### config.mk
export PLATFORM = ihp-sg13g2
export DESIGN_NAME = rvx_mailbox
export DESIGN_NICKNAME = d
export VERILOG_FILES = /design/src/rtl/rvx_mailbox_pkg.sv /design/src/rtl/rvx_mailbox_fifo.sv /design/src/rtl/rvx_mailbox.sv
export SDC_FILE = /design/constraint.sdc
export NUM_CORES = 1
export LEC_CHECK = 0
export ABC_AREA = 1
export BUFFER_PORTS_ARGS = -buffer_cell sg13g2_buf_2
export CELL_PAD_IN_SITES_DETAIL_PLACEMENT = 1
export CELL_PAD_IN_SITES_GLOBAL_PLACEMENT = 1
export CORE_ASPECT_RATIO = 0.5
export CORE_MARGIN = 20
export CORE_UTILIZATION = 52
export CTS_CLUSTER_SIZE = 5
export DETAILED_ROUTE_END_ITERATION = 10
export GPL_TIMING_DRIVEN = 0
export PLACE_DENSITY_LB_ADDON = 0.1
export SLEW_MARGIN = 20
export SYNTH_ARGS = -nofsm -noshare
export SYNTH_HDL_FRONTEND = slang
export SYNTH_SLANG_ARGS = --single-unit
### constraint.sdc
create_clock -name clock -period 3.15 [get_ports clock]
set_input_delay 0.4725 -clock clock [delete_from_list [all_inputs] [get_ports clock]]
set_output_delay 0.4725 -clock clock [all_outputs]
set_load 0.05 [all_outputs]
### src/rtl/rvx_mailbox_pkg.sv
`default_nettype none
// +----------------------------------------------------------------------+
// | Module   : rvx_mailbox_pkg                                           |
// | Brief    : Register map, STATUS/CONTROL bit positions, status packer |
// | Revision : 1.0                                                       |
// +----------------------------------------------------------------------+
package rvx_mailbox_pkg;

  localparam int c_count_w = 9;

  typedef enum logic [1:0] {
    REG_DATA      = 2'd0,
    REG_STATUS    = 2'd1,
    REG_CONTROL   = 2'd2,
    REG_THRESHOLD = 2'd3
  } reg_idx_e;

  localparam int c_stat_empty = 9;
  localparam int c_stat_full  = 10;
  localparam int c_stat_ovf   = 11;
  localparam int c_stat_unf   = 12;

  localparam int c_ctrl_flush = 0;
  localparam int c_ctrl_clear = 1;
  localparam int c_ctrl_ie    = 2;

  function automatic logic [31:0] status_word(
    input logic [c_count_w-1:0] count,
    input logic                 empty,
    input logic                 full,
    input logic                 ovf,
    input logic                 unf
  );
    logic [31:0] w_word;
    w_word                  = '0;
    w_word[c_count_w-1:0]   = count;
    w_word[c_stat_empty]    = empty;
    w_word[c_stat_full]     = full;
    w_word[c_stat_ovf]      = ovf;
    w_word[c_stat_unf]      = unf;
    return w_word;
  endfunction

endpackage
`default_nettype wire

### src/rtl/rvx_mailbox_fifo.sv
`default_nettype none
// +----------------------------------------------------------------------+
// | Module   : rvx_mailbox_fifo                                          |
// | Brief    : Circular word FIFO with occupancy count and flush         |
// | Revision : 1.0                                                       |
// +----------------------------------------------------------------------+
module rvx_mailbox_fifo
  import rvx_mailbox_pkg::*;
#(
  parameter int DEPTH = 8
) (
  input  logic                 clock,
  input  logic                 reset,
  input  logic                 push,
  input  logic [31:0]          push_data,
  input  logic                 pop,
  input  logic                 flush,
  output logic [31:0]          head_data,
  output logic [c_count_w-1:0] count,
  output logic                 full,
  output logic                 empty
);

  localparam int                   c_addr_w  = (DEPTH > 1) ? $clog2(DEPTH) : 1;
  localparam logic [c_addr_w-1:0]  c_ptr_one = c_addr_w'(1);
  localparam logic [c_count_w-1:0] c_depth   = c_count_w'(DEPTH);

  logic [31:0]          r_mem [DEPTH];
  logic [c_addr_w-1:0]  r_wr_ptr;
  logic [c_addr_w-1:0]  r_rd_ptr;
  logic [c_count_w-1:0] r_count;
  logic                 w_do_push;
  logic                 w_do_pop;

  assign full      = (r_count == c_depth);
  assign empty     = (r_count == '0);
  assign count     = r_count;
  assign head_data = r_mem[r_rd_ptr];

  // Flush dominates: neither pointer nor count moves on a flush cycle.
  assign w_do_push = push && !full  && !flush;
  assign w_do_pop  = pop  && !empty && !flush;

  always_ff @(posedge clock) begin
    if (reset || flush) begin
      r_wr_ptr <= '0;
      r_rd_ptr <= '0;
      r_count  <= '0;
    end else begin
      if (w_do_push) r_wr_ptr <= r_wr_ptr + c_ptr_one;
      if (w_do_pop)  r_rd_ptr <= r_rd_ptr + c_ptr_one;
      case ({w_do_push, w_do_pop})
        2'b10:   r_count <= r_count + 9'd1;
        2'b01:   r_count <= r_count - 9'd1;
        default: r_count <= r_count;
      endcase
    end
  end

  always_ff @(posedge clock) begin
    if (w_do_push && !reset) r_mem[r_wr_ptr] <= push_data;
  end

endmodule
`default_nettype wire

### src/rtl/rvx_mailbox.sv
`default_nettype none
// +----------------------------------------------------------------------+
// | Module   : rvx_mailbox                                               |
// | Brief    : Register-mapped mailbox FIFO; define RVX_MAILBOX_IRQ_EN   |
// |            for the THRESHOLD register, IE bit and level interrupt    |
// | Revision : 1.0                                                       |
// +----------------------------------------------------------------------+
module rvx_mailbox
  import rvx_mailbox_pkg::*;
#(
  parameter int DEPTH = 8
) (
  input  logic        clock,
  input  logic        reset,
  input  logic [31:0] rw_address,
  output logic [31:0] read_data,
  input  logic        read_request,
  output logic        read_response,
  input  logic [31:0] write_data,
  input  logic [3:0]  write_strobe,
  input  logic        write_request,
  output logic        write_response,
  output logic        irq
);

  reg_idx_e             w_index;
  logic                 w_data_wr;
  logic                 w_data_rd;
  logic                 w_push;
  logic                 w_ctrl_wr;
  logic                 w_flush;
  logic                 w_clear;
  logic [31:0]          w_head;
  logic [c_count_w-1:0] w_count;
  logic                 w_full;
  logic                 w_empty;
  logic                 w_ie;
  logic [c_count_w-1:0] w_threshold;
  logic [31:0]          w_rd_value;
  logic                 r_ovf;
  logic                 r_unf;
  logic                 w_unused;

  assign w_index   = reg_idx_e'(rw_address[3:2]);
  assign w_unused  = &{1'b0, rw_address[31:4], rw_address[1:0]};

  assign w_data_wr = write_request && (w_index == REG_DATA);
  assign w_push    = w_data_wr && (write_strobe != 4'b0000);
  assign w_data_rd = read_request && (w_index == REG_DATA);
  assign w_ctrl_wr = write_request && (w_index == REG_CONTROL);
  assign w_flush   = w_ctrl_wr && write_data[c_ctrl_flush];
  assign w_clear   = w_ctrl_wr && write_data[c_ctrl_clear];

  rvx_mailbox_fifo #(
    .DEPTH (DEPTH)
  ) u_fifo (
    .clock     (clock),
    .reset     (reset),
    .push      (w_push),
    .push_data (write_data),
    .pop       (w_data_rd),
    .flush     (w_flush),
    .head_data (w_head),
    .count     (w_count),
    .full      (w_full),
    .empty     (w_empty)
  );

  always_comb begin
    w_rd_value = '0;
    case (w_index)
      REG_DATA:      w_rd_value = w_empty ? 32'h0 : w_head;
      REG_STATUS:    w_rd_value = status_word(w_count, w_empty, w_full, r_ovf, r_unf);
      REG_CONTROL:   w_rd_value[c_ctrl_ie] = w_ie;
      REG_THRESHOLD: w_rd_value[c_count_w-1:0] = w_threshold;
      default:       w_rd_value = '0;
    endcase
  end

  // Sticky flags: a clear and a fresh event in the same cycle leaves the flag set.
  always_ff @(posedge clock) begin
    if (reset) begin
      read_response  <= 1'b0;
      write_response <= 1'b0;
      read_data      <= '0;
      r_ovf          <= 1'b0;
      r_unf          <= 1'b0;
    end else begin
      read_response  <= read_request;
      write_response <= write_request;
      read_data      <= read_request ? w_rd_value : 32'h0;
      if (w_clear) begin
        r_ovf <= 1'b0;
        r_unf <= 1'b0;
      end
      if (w_push && w_full)     r_ovf <= 1'b1;
      if (w_data_rd && w_empty) r_unf <= 1'b1;
    end
  end

`ifdef RVX_MAILBOX_IRQ_EN
  logic                 r_ie;
  logic [c_count_w-1:0] r_threshold;
  logic                 r_irq;

  always_ff @(posedge clock) begin
    if (reset) begin
      r_ie        <= 1'b0;
      r_threshold <= '0;
      r_irq       <= 1'b0;
    end else begin
      if (w_ctrl_wr) r_ie <= write_data[c_ctrl_ie];
      if (write_request && (w_index == REG_THRESHOLD))
        r_threshold <= write_data[c_count_w-1:0];
      r_irq <= r_ie && (((w_count >= r_threshold) && (w_count != '0)) || r_ovf);
    end
  end

  assign w_ie        = r_ie;
  assign w_threshold = r_threshold;
  assign irq         = r_irq;
`else
  assign w_ie        = 1'b0;
  assign w_threshold = '0;
  assign irq         = 1'b0;
`endif

endmodule
`default_nettype wire

== Word level (Yosys, flattened, before mapping) ==
Memories as Yosys holds them, arrays and structs flattened. A register that Yosys moved wholly into a read port is not among the register bits.
Cells that the tools add are included.
Widths: inputs -> output; s select.
Word-level totals
  bits in registers: 51
  bits in latches: 0
  bits in writable memories: 256
  memory bits (read-only): 0
  output and inout port bits: 35
  word-level logic and storage cells: 59
  memories kept: 1
Cells by class
  $add $sub $neg: 4
  $mul: 0
  div/mod/pow operators: 0
  $lt $le $gt $ge: 0
  equal/unequal tests: 6
  shift-type cells: 0
  mux-type cells: 13
  bitwise logic cells: 1
  reduce and logical (&&, ||, !) cells: 26
Memories
  u_fifo.r_mem: words 8, bits a word 32, read ports 1, clocked after memory_dff 1, write ports 1, line rvx_mailbox_fifo.sv:28  | logic [31:0] r_mem [DEPTH];
Operators by type and width (count)
  $pmux 23 s2: 1
  $mux 32: 1
  $pmux 9 s2: 1
  $logic_and 1x1->1: 13
  $pmux 6 s2: 1
  $add 9x1->9 const B: 1
  $eq 9x4->1 const B: 1
  $logic_not 9->1: 1
  $sub 9x1->9 const B: 1
  $add 3x1->3 const B: 2
  $eq 2x2->1 const B: 3
  $mux 3: 2
  $reduce_bool 2->1: 3
  $mux 1: 5
  $eq 2x1->1 const B: 2
  $logic_not 1->1: 4
  $pmux 2 s2: 1
  $reduce_bool 4->1: 1
  $reduce_or 2->1: 2
  $pmux 1 s3: 1
  $logic_not 2->1: 1
  $logic_or 1x1->1: 1
  $not 1->1: 1

== Logic depth before layout (Yosys ltp) ==
Gate-level depths: netlist of the first run.
  word-level depth: 8
  gate-level depth with buffers: 20
  depth with buffers taken out: 18

== Cells and area by module ==
Synthesis of the first run repeated with hierarchy kept, for this count alone.
Second synthesis, totals
  cells, all modules: 1602
  area, all modules: 26061.7 µm²
Modules (own cells, without submodules)
  rvx_mailbox_fifo: instances 1, cells each 1479, area each 23462.0 µm², seq. area each 13422.9 µm²
  rvx_mailbox: instances 1, cells each 123, area each 2599.7 µm², seq. area each 1763.6 µm²

== Least setup slack after synthesis of the first run ==
Ideal clock, no wire load.
  path kind: input -> register
  from: input rw_address[2]
  to: register u_fifo.r_count[8] (netlist: u_fifo.count[8])
  setup time: 0.120 ns
  arrival time: 1.595 ns
  slack: 1.435 ns
  stages: 17
  buffers on the path: 1
  cell sequence: nor2_1 nand2_1 a21oi_1 nand2_2 nand2_2 buf_8 xnor2_1 nor2b_2 nand2_2 nand2_2 nand2_2 nand2_2 nand2_2 nand2_2 nand2_2 nand2b_1 nor2b_2
On the way
  cells in the longest elaborated chain, start to end: 7
  elaborated cells between the ends (all ways): 17
  those cells by class: eq/ne (3); mux (1); reduce/logical (13)
Ends and longest elaborated chain
  start: declaration: line rvx_mailbox.sv:15  | input logic [31:0] rw_address,
  $eq 2x2->1 / $logic_not 2->1 (equally long branches): line rvx_mailbox.sv:50, rvx_mailbox.sv:47, rvx_mailbox.sv:49
  $logic_and 1x1->1, on equally long branches: line rvx_mailbox.sv:50, rvx_mailbox.sv:47
  $logic_and 1x1->1, on equally long branches: line rvx_mailbox.sv:51, rvx_mailbox.sv:48
  $logic_not 1->1 / $logic_and 1x1->1 (equally long branches): line rvx_mailbox_fifo.sv:41, rvx_mailbox_fifo.sv:42
  $logic_and 1x1->1, on equally long branches: line rvx_mailbox_fifo.sv:42, rvx_mailbox_fifo.sv:41
  $eq 2x1->1 / $eq 2x2->1 (equally long branches): line rvx_mailbox_fifo.sv:52  | case ({w_do_push, w_do_pop})
  $pmux 9 s2 / $reduce_bool 2->1 (equally long branches)
  end signal: assignment: line rvx_mailbox_fifo.sv:53  | 2'b10: r_count <= r_count + 9'd1;
  end signal: assignment: line rvx_mailbox_fifo.sv:54  | 2'b01: r_count <= r_count - 9'd1;
  end signal: assignment: line rvx_mailbox_fifo.sv:55  | default: r_count <= r_count;
  end: declaration: line rvx_mailbox_fifo.sv:31  | logic [c_count_w-1:0] r_count;
Parallel ways exist; a longest one is shown, timed or not.
A chain may end at the register's enable or synchronous reset.

==> flow_summary.ini, run 1 <==
[run_status]
status = finished, violations left
failed_checks = max-fanout violations

[sta]
slew_violations = 0
setup_total_negative_slack_ns = 0
final.min_clock_period_ns = 2.44
rsz0062_at_grt = no
period_share_pct = 77.6
f_max_ghz = 0.409
tightest_slew_ns = 0.418
timing_hold_violations_final = 0
fin_worst_hold_slack_ns = 0.284
maxSlewHeadroom_pct = 83.3
drv_fanout = 1
clock-skew-final_ns = 0.0104
setup_viol = 0

[min_path]
worstHoldStart = u_fifo.r_mem[2][9]
worstHoldPathType = reg2reg

[floorplanning]
tapcell.inserted = 0
ios = 107
start_util_pct = 53.4
design.die.area_um2 = 71200
die_y_um = 199
core-area_um2 = 49200
core.rowCount = 41
floorplan.die.width_um = 358

[critical_path]
crit_buf_inv = 7
critical_path_cell_count = 11
critical-path-max-stage-delay_ns = 0.31
crit_path_end = read_data[10]
cp_data_arrival_time_ns = 2.62
cp_top_family = buffers and inverters
worst_setup_path_start_kind = flip-flop
endpoint_kind = flip-flop
crit_path_cell_trace = buf_1 -> buf_1 -> inv_1 -> buf_1 -> buf_1 -> buf_1 -> buf_1 -> a21oi_1 -> o21ai_1 -> nand3_1 -> a21oi_1
critical_path_fanouts_max = 8
crit_slowest_cell = buf_1
reg2reg_slack_ns = 0.71
path_class = reg2reg
rr_endpoint = read_data[10]
crit_required_ns = 3.33
path_common_cell = buf_1
reg2regPathDepth = 11

[clock_network]
tritoncts = built
holdBufCountCts = 0
cts.root.buffer_cell = buf_16
clock_slew_at_the_register_clock_pins_of_the_worst_setup_and_hold_paths_ns = 0.02
cts.sinks = 310
cts_htree_levels = 4
clk_latency_ns = 0.32
post_cts_resized = 0
post_cts.repair.setup_buffers = 0
tritoncts.num_buffers = 79
ctsLongestPathBuffers = 3

[logic_synthesis]
synth_simple_gate_area_share_pct = 18.2
synth_xor_area_share_pct = 0.553
postSynth.topFlopCell = dfrbpq_1
synth_mux_area_share_pct = 0
synthDistinctLibCells = 29
yosysWarningCount = 1
postSynthAreaPerCell_um2 = 15.9
synth_sequential_area_ratio_pct = 57.8
synth_comb_area_leader = simple AND/OR/NAND/NOR gates
synth_compound_area_share_pct = 17.1
syn_inst = 1652
netlist_area_um2 = 26300
synth_seq_cells = 310

[placed_design]
post-place-cells = 2148
buffer_ports.inserted = 74
gp_congestion = 0.469
place_hpwl_mm = 53.4

[route]
route.antenna.remaining_nets = 0
routed-via-count = 13815
drt-metal2-wl_mm = 40.4
route.top_layer_used = Metal5
route.detailed.vias_per_inst = 6.20
drc = 0
avgRoutedWirePerCell_um = 35.3
dr.first_iter.drc_count = 1063
metal3_wirelength_mm = 33.4
routed-wl-metal4_mm = 4.45
drtPass1Iterations = 4
finalWirelength_mm = 78.7

[grt]
largest_net_degree_at_the_start_of_global_routing = 17
global_route.usage.total_pct = 14.4
first_global_vias = 14029
gr-total-overflow = 0
grt_antenna_before_repair = 0
grt_first_pass_wirelength_mm = 115

[cells_and_area]
final_layout_size_suffix_gt1_share_pct = 8.84
layout.nets = 2301
fin_cells = 2229
fillCellCount = 3171
area_growth_pct = 28.2
antenna_diode_count = 0
post-route-util_pct = 68.5
seq_area_um2 = 15200
footprint_of_the_multi_input_gates_um2 = 9420

[power]
cellPowerDensity_nw_per_um2 = 347
total_leakage_power_nw = 928
peakVddDrop_mv = 5.64

[job]
max_cap_violations = 0
## cells in the mapped netlist (2+ instances only)
cell / n / share of area [%]
o21ai_1: 346 / 12
dfrbpq_1: 310 / 58
buf_1: 100 / 2.8
a21oi_1: 144 / 5.0
nor2b_1: 3 / 0.10
nor2_1: 54 / 1.5
buf_2: 15 / 0.52
nor2b_2: 3 / 0.15
nand2b_1: 111 / 3.8
nor2_2: 3 / 0.12
buf_8: 3 / 0.27
nand3_1: 98 / 3.4
nor3_1: 7 / 0.24
nand4_1: 2 / 0.083
xnor2_1: 9 / 0.50
nand2_1: 290 / 8.0
nand2_2: 14 / 0.58
inv_1: 128 / 2.7
a21o_1: 2 / 0.097
## cells in the final DEF (no fill, tap or decap), types with 2 or more instances in the layout
cell / Yosys / routed
nor2b_2: 3 / 3
nor2b_1: 3 / 3
nand2b_1: 111 / 111
buf_16: 0 / 81
o21ai_1: 346 / 346
xnor2_1: 9 / 9
buf_2: 15 / 89
nand2_1: 290 / 290
a21o_1: 2 / 2
buf_1: 100 / 213
dfrbpq_1: 310 / 310
nor2_1: 54 / 54
nand3_1: 98 / 98
tiehi: 1 / 310
nand2_2: 14 / 14
a21oi_1: 144 / 144
nor2_2: 3 / 3
nand4_1: 2 / 2
buf_8: 3 / 3
inv_1: 128 / 128
nor3_1: 7 / 7
## where the power goes
group	total, W	internal (W)	switching, W
registers	0.00572	0.00564	0.0000811
clock network	0.00530	0.00372	0.00158
logic	0.000648	0.000225	0.000423
## layout make-up
type | count | share of cell area [%]
timing repair buffer | 187 | 4.43
inverter | 128 | 2.07
sequential | 310 | 45.1
multi-input combinational | 1093 | 28.0
clock buffer | 81 | 10.9
buffer | 119 | 2.81
tie | 311 | 6.70
## worst register-to-register path, stage by stage (launching register included)
cell      delay [ns]
dfrbpq_1        0.16
buf_1           0.09
buf_1           0.18
inv_1           0.23
buf_1           0.19
buf_1           0.30
buf_1           0.22
buf_1           0.31
a21oi_1         0.15
o21ai_1         0.14
nand3_1         0.20
a21oi_1         0.12
## worst min path at each step
stage / end / slack (ns) / cells after the start
final: u_fifo.r_mem[2][9] / 0.28 / 2
after floorplan: flip-flop / 0.26 / 1
after detailed placement: u_fifo.r_mem[0][19] / 0.28 / 2
after global routing: r_unf / 0.28 / 2
after global placement: u_fifo.r_mem[4][13] / 0.27 / 2
after CTS: r_unf / 0.27 / 2
## through the flow
| stage | area, um2 | setup WS, ns | power [W] |
|---|---|---|---|
| after global placement | 29200 | 1.00 | 0.00630 |
| after global routing | 33700 | 0.653 | 0.0119 |
| after detailed placement | 30000 | 0.693 | 0.00634 |
| after floorplan | 28500 | 1.44 | 0.00615 |
| final | 33700 | 0.707 | 0.0117 |
| after CTS | 33700 | 0.817 | 0.0116 |
## kinds of logic after synthesis
kind of cell	count (synthesis)
AO/OA/AOI/OAI	494
XOR/XNOR	10
buffers and inverters	247
flip-flops	310
other	2
AND/OR/NAND/NOR	589
## flip-flops by register name (all words and copies together) (netlist names), named ones only
register	flops
read_response	1
r_unf	1
read_data	32
u_fifo.count	9
u_fifo.r_rd_ptr	3
u_fifo.r_mem	256
write_response	1
u_fifo.r_wr_ptr	3
r_ovf	1
## per-layer routing
metal   GRT usage, %  vias to the layer above
Metal5         0.201                        -
Metal4          1.02                       27
Metal3          22.2                      575
Metal2          35.8                     6685
Metal1             -                     6528
No activity file was read; power rests on OpenSTA's default activity.
==> inputs of run 2 (changes only) <==
CORE_UTILIZATION = 43   (was 52)
clock period = 2.1 ns   (was 3.15 ns; I/O delays follow)
==> run 2 against run 1 <==
Against the previous run:
- highest routed layer unchanged
- combinational power increased by 41%
- the run still ends with max-fanout violations unresolved
- utilization decreased by 12 points
- setup slack got worse by 0.60 ns
- clock skew about the same
- die area increased by 18%
- via count decreased by 9.0%
- register-to-register slack got worse by 0.60 ns
- final area increased by 0.26%
- maximum frequency increased by 22%
- largest power group unchanged
- first-iteration DRC count decreased by 43%
- critical endpoint is now read_data[8]
- clock power increased by 49%
==> flow_summary.ini, run 2 (synthesis results as in run 1) <==
[run_status]
status = finished, violations left
failed_checks = max-fanout violations

[route]
drtPass1Iterations = 4
finalWirelength_mm = 71.5
route.detailed.vias_per_inst = 5.64
drc = 0
avgRoutedWirePerCell_um = 32.1
route.antenna.remaining_nets = 0
routed-via-count = 12566
dr.first_iter.drc_count = 605

[critical_path]
crit_path_cell_trace = buf_1 -> buf_1 -> buf_2 -> buf_1 -> buf_2 -> buf_1 -> buf_2 -> nand3_1 -> nand3_1 -> a21oi_1
path_class = reg2reg
rr_endpoint = read_data[8]
cp_top_family = buffers and inverters
path_common_cell = buf_1
cp_data_arrival_time_ns = 2.18
crit_slowest_cell = buf_2
reg2reg_slack_ns = 0.10
crit_buf_inv = 7
worst_setup_path_start_kind = flip-flop
crit_required_ns = 2.29
critical_path_fanouts_max = 8
critical-path-max-stage-delay_ns = 0.24
endpoint_kind = flip-flop
reg2regPathDepth = 10

[power]
overall_power_w = 0.0174
cellPowerDensity_nw_per_um2 = 515
peakVddDrop_mv = 15.6
total_leakage_power_nw = 1590

[floorplanning]
ios = 107
design.die.area_um2 = 83700
core-area_um2 = 59400
floorplan.die.width_um = 390
core.rowCount = 45
tapcell.inserted = 0
die_y_um = 215
start_util_pct = 44.3

[clock_network]
tritoncts.num_buffers = 79
cts_htree_levels = 4
holdBufCountCts = 0
tritoncts = built
cts.root.buffer_cell = buf_16
clock_slew_at_the_register_clock_pins_of_the_worst_setup_and_hold_paths_ns = 0.02
clk_latency_ns = 0.31
cts.sinks = 310
ctsLongestPathBuffers = 3

[cells_and_area]
final_layout_size_suffix_gt1_share_pct = 10.6
mostFrequentLayoutCell = o21ai_1
antenna_diode_count = 0
area_growth_pct = 28.5
largest_reg_flops = 256
largest_register = u_fifo.r_mem
post-route-util_pct = 56.9
seq_area_um2 = 15200
layout.nets = 2301
most-common-layout-cells = o21ai_1, dfrbpq_1, tiehi
footprint_of_the_multi_input_gates_um2 = 9430
fillCellCount = 3939

[grt]
largest_net_degree_at_the_start_of_global_routing = 17
global_route.usage.total_pct = 11.1
first_global_vias = 13260
gr-total-overflow = 0
grt_antenna_before_repair = 0
grt_first_pass_wirelength_mm = 104

[placed_design]
gp_congestion = 0.484
place_hpwl_mm = 53.9
buffer_ports.inserted = 74
dp_worst_setup_slack_ns = -0.244

[job]
max_cap_violations = 0

[sta]
tightest_slew_ns = 0.359
final.min_clock_period_ns = 2.00
timing_hold_violations_final = 0
slew_violations = 0
postLayoutSetupSlackWorst_ns = 0.104
clock-skew-final_ns = 0.0104
fin_worst_hold_slack_ns = 0.144
f_max_ghz = 0.501
setup_viol = 0
maxSlewHeadroom_pct = 85.7
drv_fanout = 1
period_share_pct = 95.1

[min_path]
worstHoldPathType = in2reg
timing.hold.worst_endpoint = r_unf
worstHoldPathCells = 2
worstHoldStart = reset
run 2: worst max path at each step:
stage | from | end | slack (ns) | cells past startpoint
after floorplan | rw_address[2] | u_fifo.count[8] | 0.54 | 17
after global placement | rw_address[2] | u_fifo.r_mem[0][3] | 0.16 | 10
after detailed placement | flip-flop | read_data[10] | -0.24 | 11
after CTS | u_fifo.count[6] | u_fifo.r_mem[1][12] | 0.0008 | 14
after global routing | u_fifo.count[5] | u_fifo.r_mem[3][18] | -0.01 | 13
final | flip-flop | read_data[8] | 0.10 | 10
run 2: worst register-to-register path, delay by kind of cell (launching register included):
kind / cells / stage delay [ns]
buf+inv: 7 / 1.33
simple gates: 2 / 0.26
compound gates: 1 / 0.09
flops: 1 / 0.19
run 2: final cells by class:
| cell class | count | area share (%) |
|---|---|---|
| sequential | 310 | 45.0 |
| inverter | 128 | 2.07 |
| timing repair buffer | 187 | 4.62 |
| buffer | 119 | 2.83 |
| tie | 311 | 6.68 |
| clock buffer | 81 | 10.9 |
| multi-input combinational | 1093 | 27.9 |
run 2: metrics by stage:
step                      cells  setup TNS (ns)  cell area (um2)
after floorplan            1961               0            28500
after global placement     2035               0            29200
after detailed placement   2148           -6.67            30000
after CTS                  2229               0            33700
after global routing       2229         -0.0468            33800
final                      2229               0            33800
run 2: routing by layer:
layer | wire length [um] | vias up | global-route usage, %
Metal1 | - | 6523 | -
Metal2 | 35700 | 5837 | 25.3
Metal3 | 34500 | 204 | 19.6
Metal4 | 1280 | 2 | 0.0930
Metal5 | 7 | - | 0
run 2: power by group:
part	internal, W	switching (W)
Sequential	0.00846	0.000110
Combinational	0.000338	0.000576
Clock	0.00559	0.00232
Total	0.0144	0.00300
run 2: timing repair:
item                                    in CTS  in global routing
gates resized for setup                      6                 35
setup buffers                                0                  0
gates cloned                                 0                  0
endpoints found under the setup margin      24                133
hold endpoints to repair                     0                  0
==> inputs of run 3 (changes only) <==
CELL_PAD_IN_SITES_DETAIL_PLACEMENT = 0   (was 1)
CELL_PAD_IN_SITES_GLOBAL_PLACEMENT = 2   (was 1)
CORE_UTILIZATION = 36   (was 43)
==> run 3 against run 2 <==
Against the previous run:
- the flow still finishes with violations (max-fanout violations)
- clock power barely moved
- first-iteration DRC count fell by 26%
- final area barely moved
- die area rose by 17%
- global-route usage fell by 1.6 points
- largest cell class unchanged
- critical path type unchanged
- setup slack improved by 0.065 ns
- clock skew fell by 0.0032 ns
==> flow_summary.ini, run 3 (synthesis results as in run 1) <==
[run_status]
status = finished, violations left
failed_checks = max-fanout violations

[sta]
timing_hold_violations_final = 0
tightest_slew_ns = 0.369
slew_violations = 0
postLayoutSetupSlackWorst_ns = 0.168
f_max_ghz = 0.518
setup_total_negative_slack_ns = 0
clock-skew-final_ns = 0.00719
period_share_pct = 92.0
setup_viol = 0
drv_fanout = 1
final.min_clock_period_ns = 1.93
maxSlewHeadroom_pct = 85.3

[grt]
largest_net_degree_at_the_start_of_global_routing = 17
global_route.usage.total_pct = 9.47
grt_antenna_before_repair = 0
first_global_vias = 13001
grt_first_pass_wirelength_mm = 103
gr-total-overflow = 0

[floorplanning]
tapcell.inserted = 0
die_y_um = 231
design.die.area_um2 = 97500
ios = 107
floorplan.die.width_um = 422
start_util_pct = 37.2
core-area_um2 = 70700
core.rowCount = 49

[cells_and_area]
mostFrequentLayoutCell = o21ai_1
layout.nets = 2301
largest_reg_flops = 256
largest_register = u_fifo.r_mem
area_growth_pct = 28.5
antenna_diode_count = 0
final_area_um2 = 33700
most-common-layout-cells = o21ai_1, dfrbpq_1, tiehi
fillCellCount = 4262
final_layout_size_suffix_gt1_share_pct = 10.3

[critical_path]
worst_setup_path_start_kind = flip-flop
critical_path_fanouts_max = 8
path_class = reg2reg
cp_data_arrival_time_ns = 2.11
reg2reg_slack_ns = 0.17
crit_required_ns = 2.28
endpoint_kind = flip-flop

[clock_network]
post_cts.repair.setup_buffers = 0
cts_htree_levels = 4
clk_latency_ns = 0.31
tritoncts.num_buffers = 79
ctsLongestPathBuffers = 3
cts.sinks = 310
tritoncts = built
cts.root.buffer_cell = buf_16
clock_slew_at_the_register_clock_pins_of_the_worst_setup_and_hold_paths_ns = 0.02

[placed_design]
buffer_ports.inserted = 74
dp_worst_setup_slack_ns = -0.289
place_hpwl_mm = 54.0
gp_congestion = 0.468
placedInstanceArea_um2 = 30000

[power]
peakVddDrop_mv = 15.9
internal_power_w = 0.0144
combinational_power_share_pct = 5.1
overall_power_w = 0.0174
power_switching_share_pct = 17.2
reported_net_switching_power_w = 0.00298
cellPowerDensity_nw_per_um2 = 515
power.clock.fraction_pct = 45.6
sequentialPowerShare_pct = 49.3
total_leakage_power_nw = 2480

[job]
max_cap_violations = 0

[route]
drc = 0
finalWirelength_mm = 71.1
routed-via-count = 12216
route.antenna.remaining_nets = 0
dr.first_iter.drc_count = 450
avgRoutedWirePerCell_um = 31.9
route.detailed.vias_per_inst = 5.48
drtPass1Iterations = 5

[min_path]
worstHoldPathType = in2reg
==> run 3: changes by cell type in the layout (fill, tap and decap cells not counted) <==
cell    previous run  this run
nor3_1             6         7
buf_2            123       118
buf_1            177       182
nor3_2             2         1
==> run 3: worst paths after layout <==
path,from,depth (start not counted),endpoint
setup / recovery,flip-flop,10,read_data[8]
hold / removal,reset,2,r_unf
setup reg to reg,flip-flop,10,read_data[8]
hold reg to reg,u_fifo.r_mem[1][22],2,u_fifo.r_mem[1][22]
==> run 3: timing repair <==
item,CTS,global route
hold buffers,0,0
gates resized for setup,8,27
pin swaps,0,0
hold endpoints to repair,0,0
setup endpoints to repair,28,175
==> run 3: power by group through the flow <==
stage                     logic [W]  clock network, W  registers, W
after CTS                  0.000884           0.00794       0.00857
after detailed placement   0.000878                 0       0.00862
after floorplan            0.000614                 0       0.00861
final                      0.000889           0.00791       0.00857
after global placement     0.000853                 0       0.00862
after global routing        0.00102           0.00820       0.00859
==> run 3: area by class of cell <==
class / instances / area [um2] / share of cell area [%]
buffer: 119 / 951 / 2.82
clock buffer: 81 / 3670 / 10.9
inverter: 128 / 699 / 2.07
multi-input combinational: 1093 / 9430 / 27.9
sequential: 310 / 15200 / 45.0
tie: 311 / 2260 / 6.69
timing repair buffer: 187 / 1550 / 4.61
==> run 3: worst max-delay path, stage by stage, from the launching register on <==
cell	delay, ns
dfrbpq_1	0.19
buf_1	0.12
buf_1	0.16
buf_2	0.20
buf_1	0.23
buf_4	0.20
buf_2	0.17
buf_2	0.18
nand3_1	0.13
nand3_1	0.12
a21oi_1	0.10
==> run 3: per-layer routing <==
layer   GRT usage (%)  vias to the layer above  routed length (um)
Metal5              0                        -                  34
Metal4         0.0813                        5                 912
Metal3           17.9                      119               36600
Metal2           20.0                     5579               33500
Metal1              -                     6513                   -
==> run 3: metrics by stage <==
stage                     util, %  cells  hold slack (ns)
final                        47.7   2229            0.143
after global routing         47.7   2229            0.108
after detailed placement     42.4   2148            0.279
after floorplan                 -   1961            0.257
after global placement       41.3   2035            0.275
after CTS                    47.7   2229           0.0955
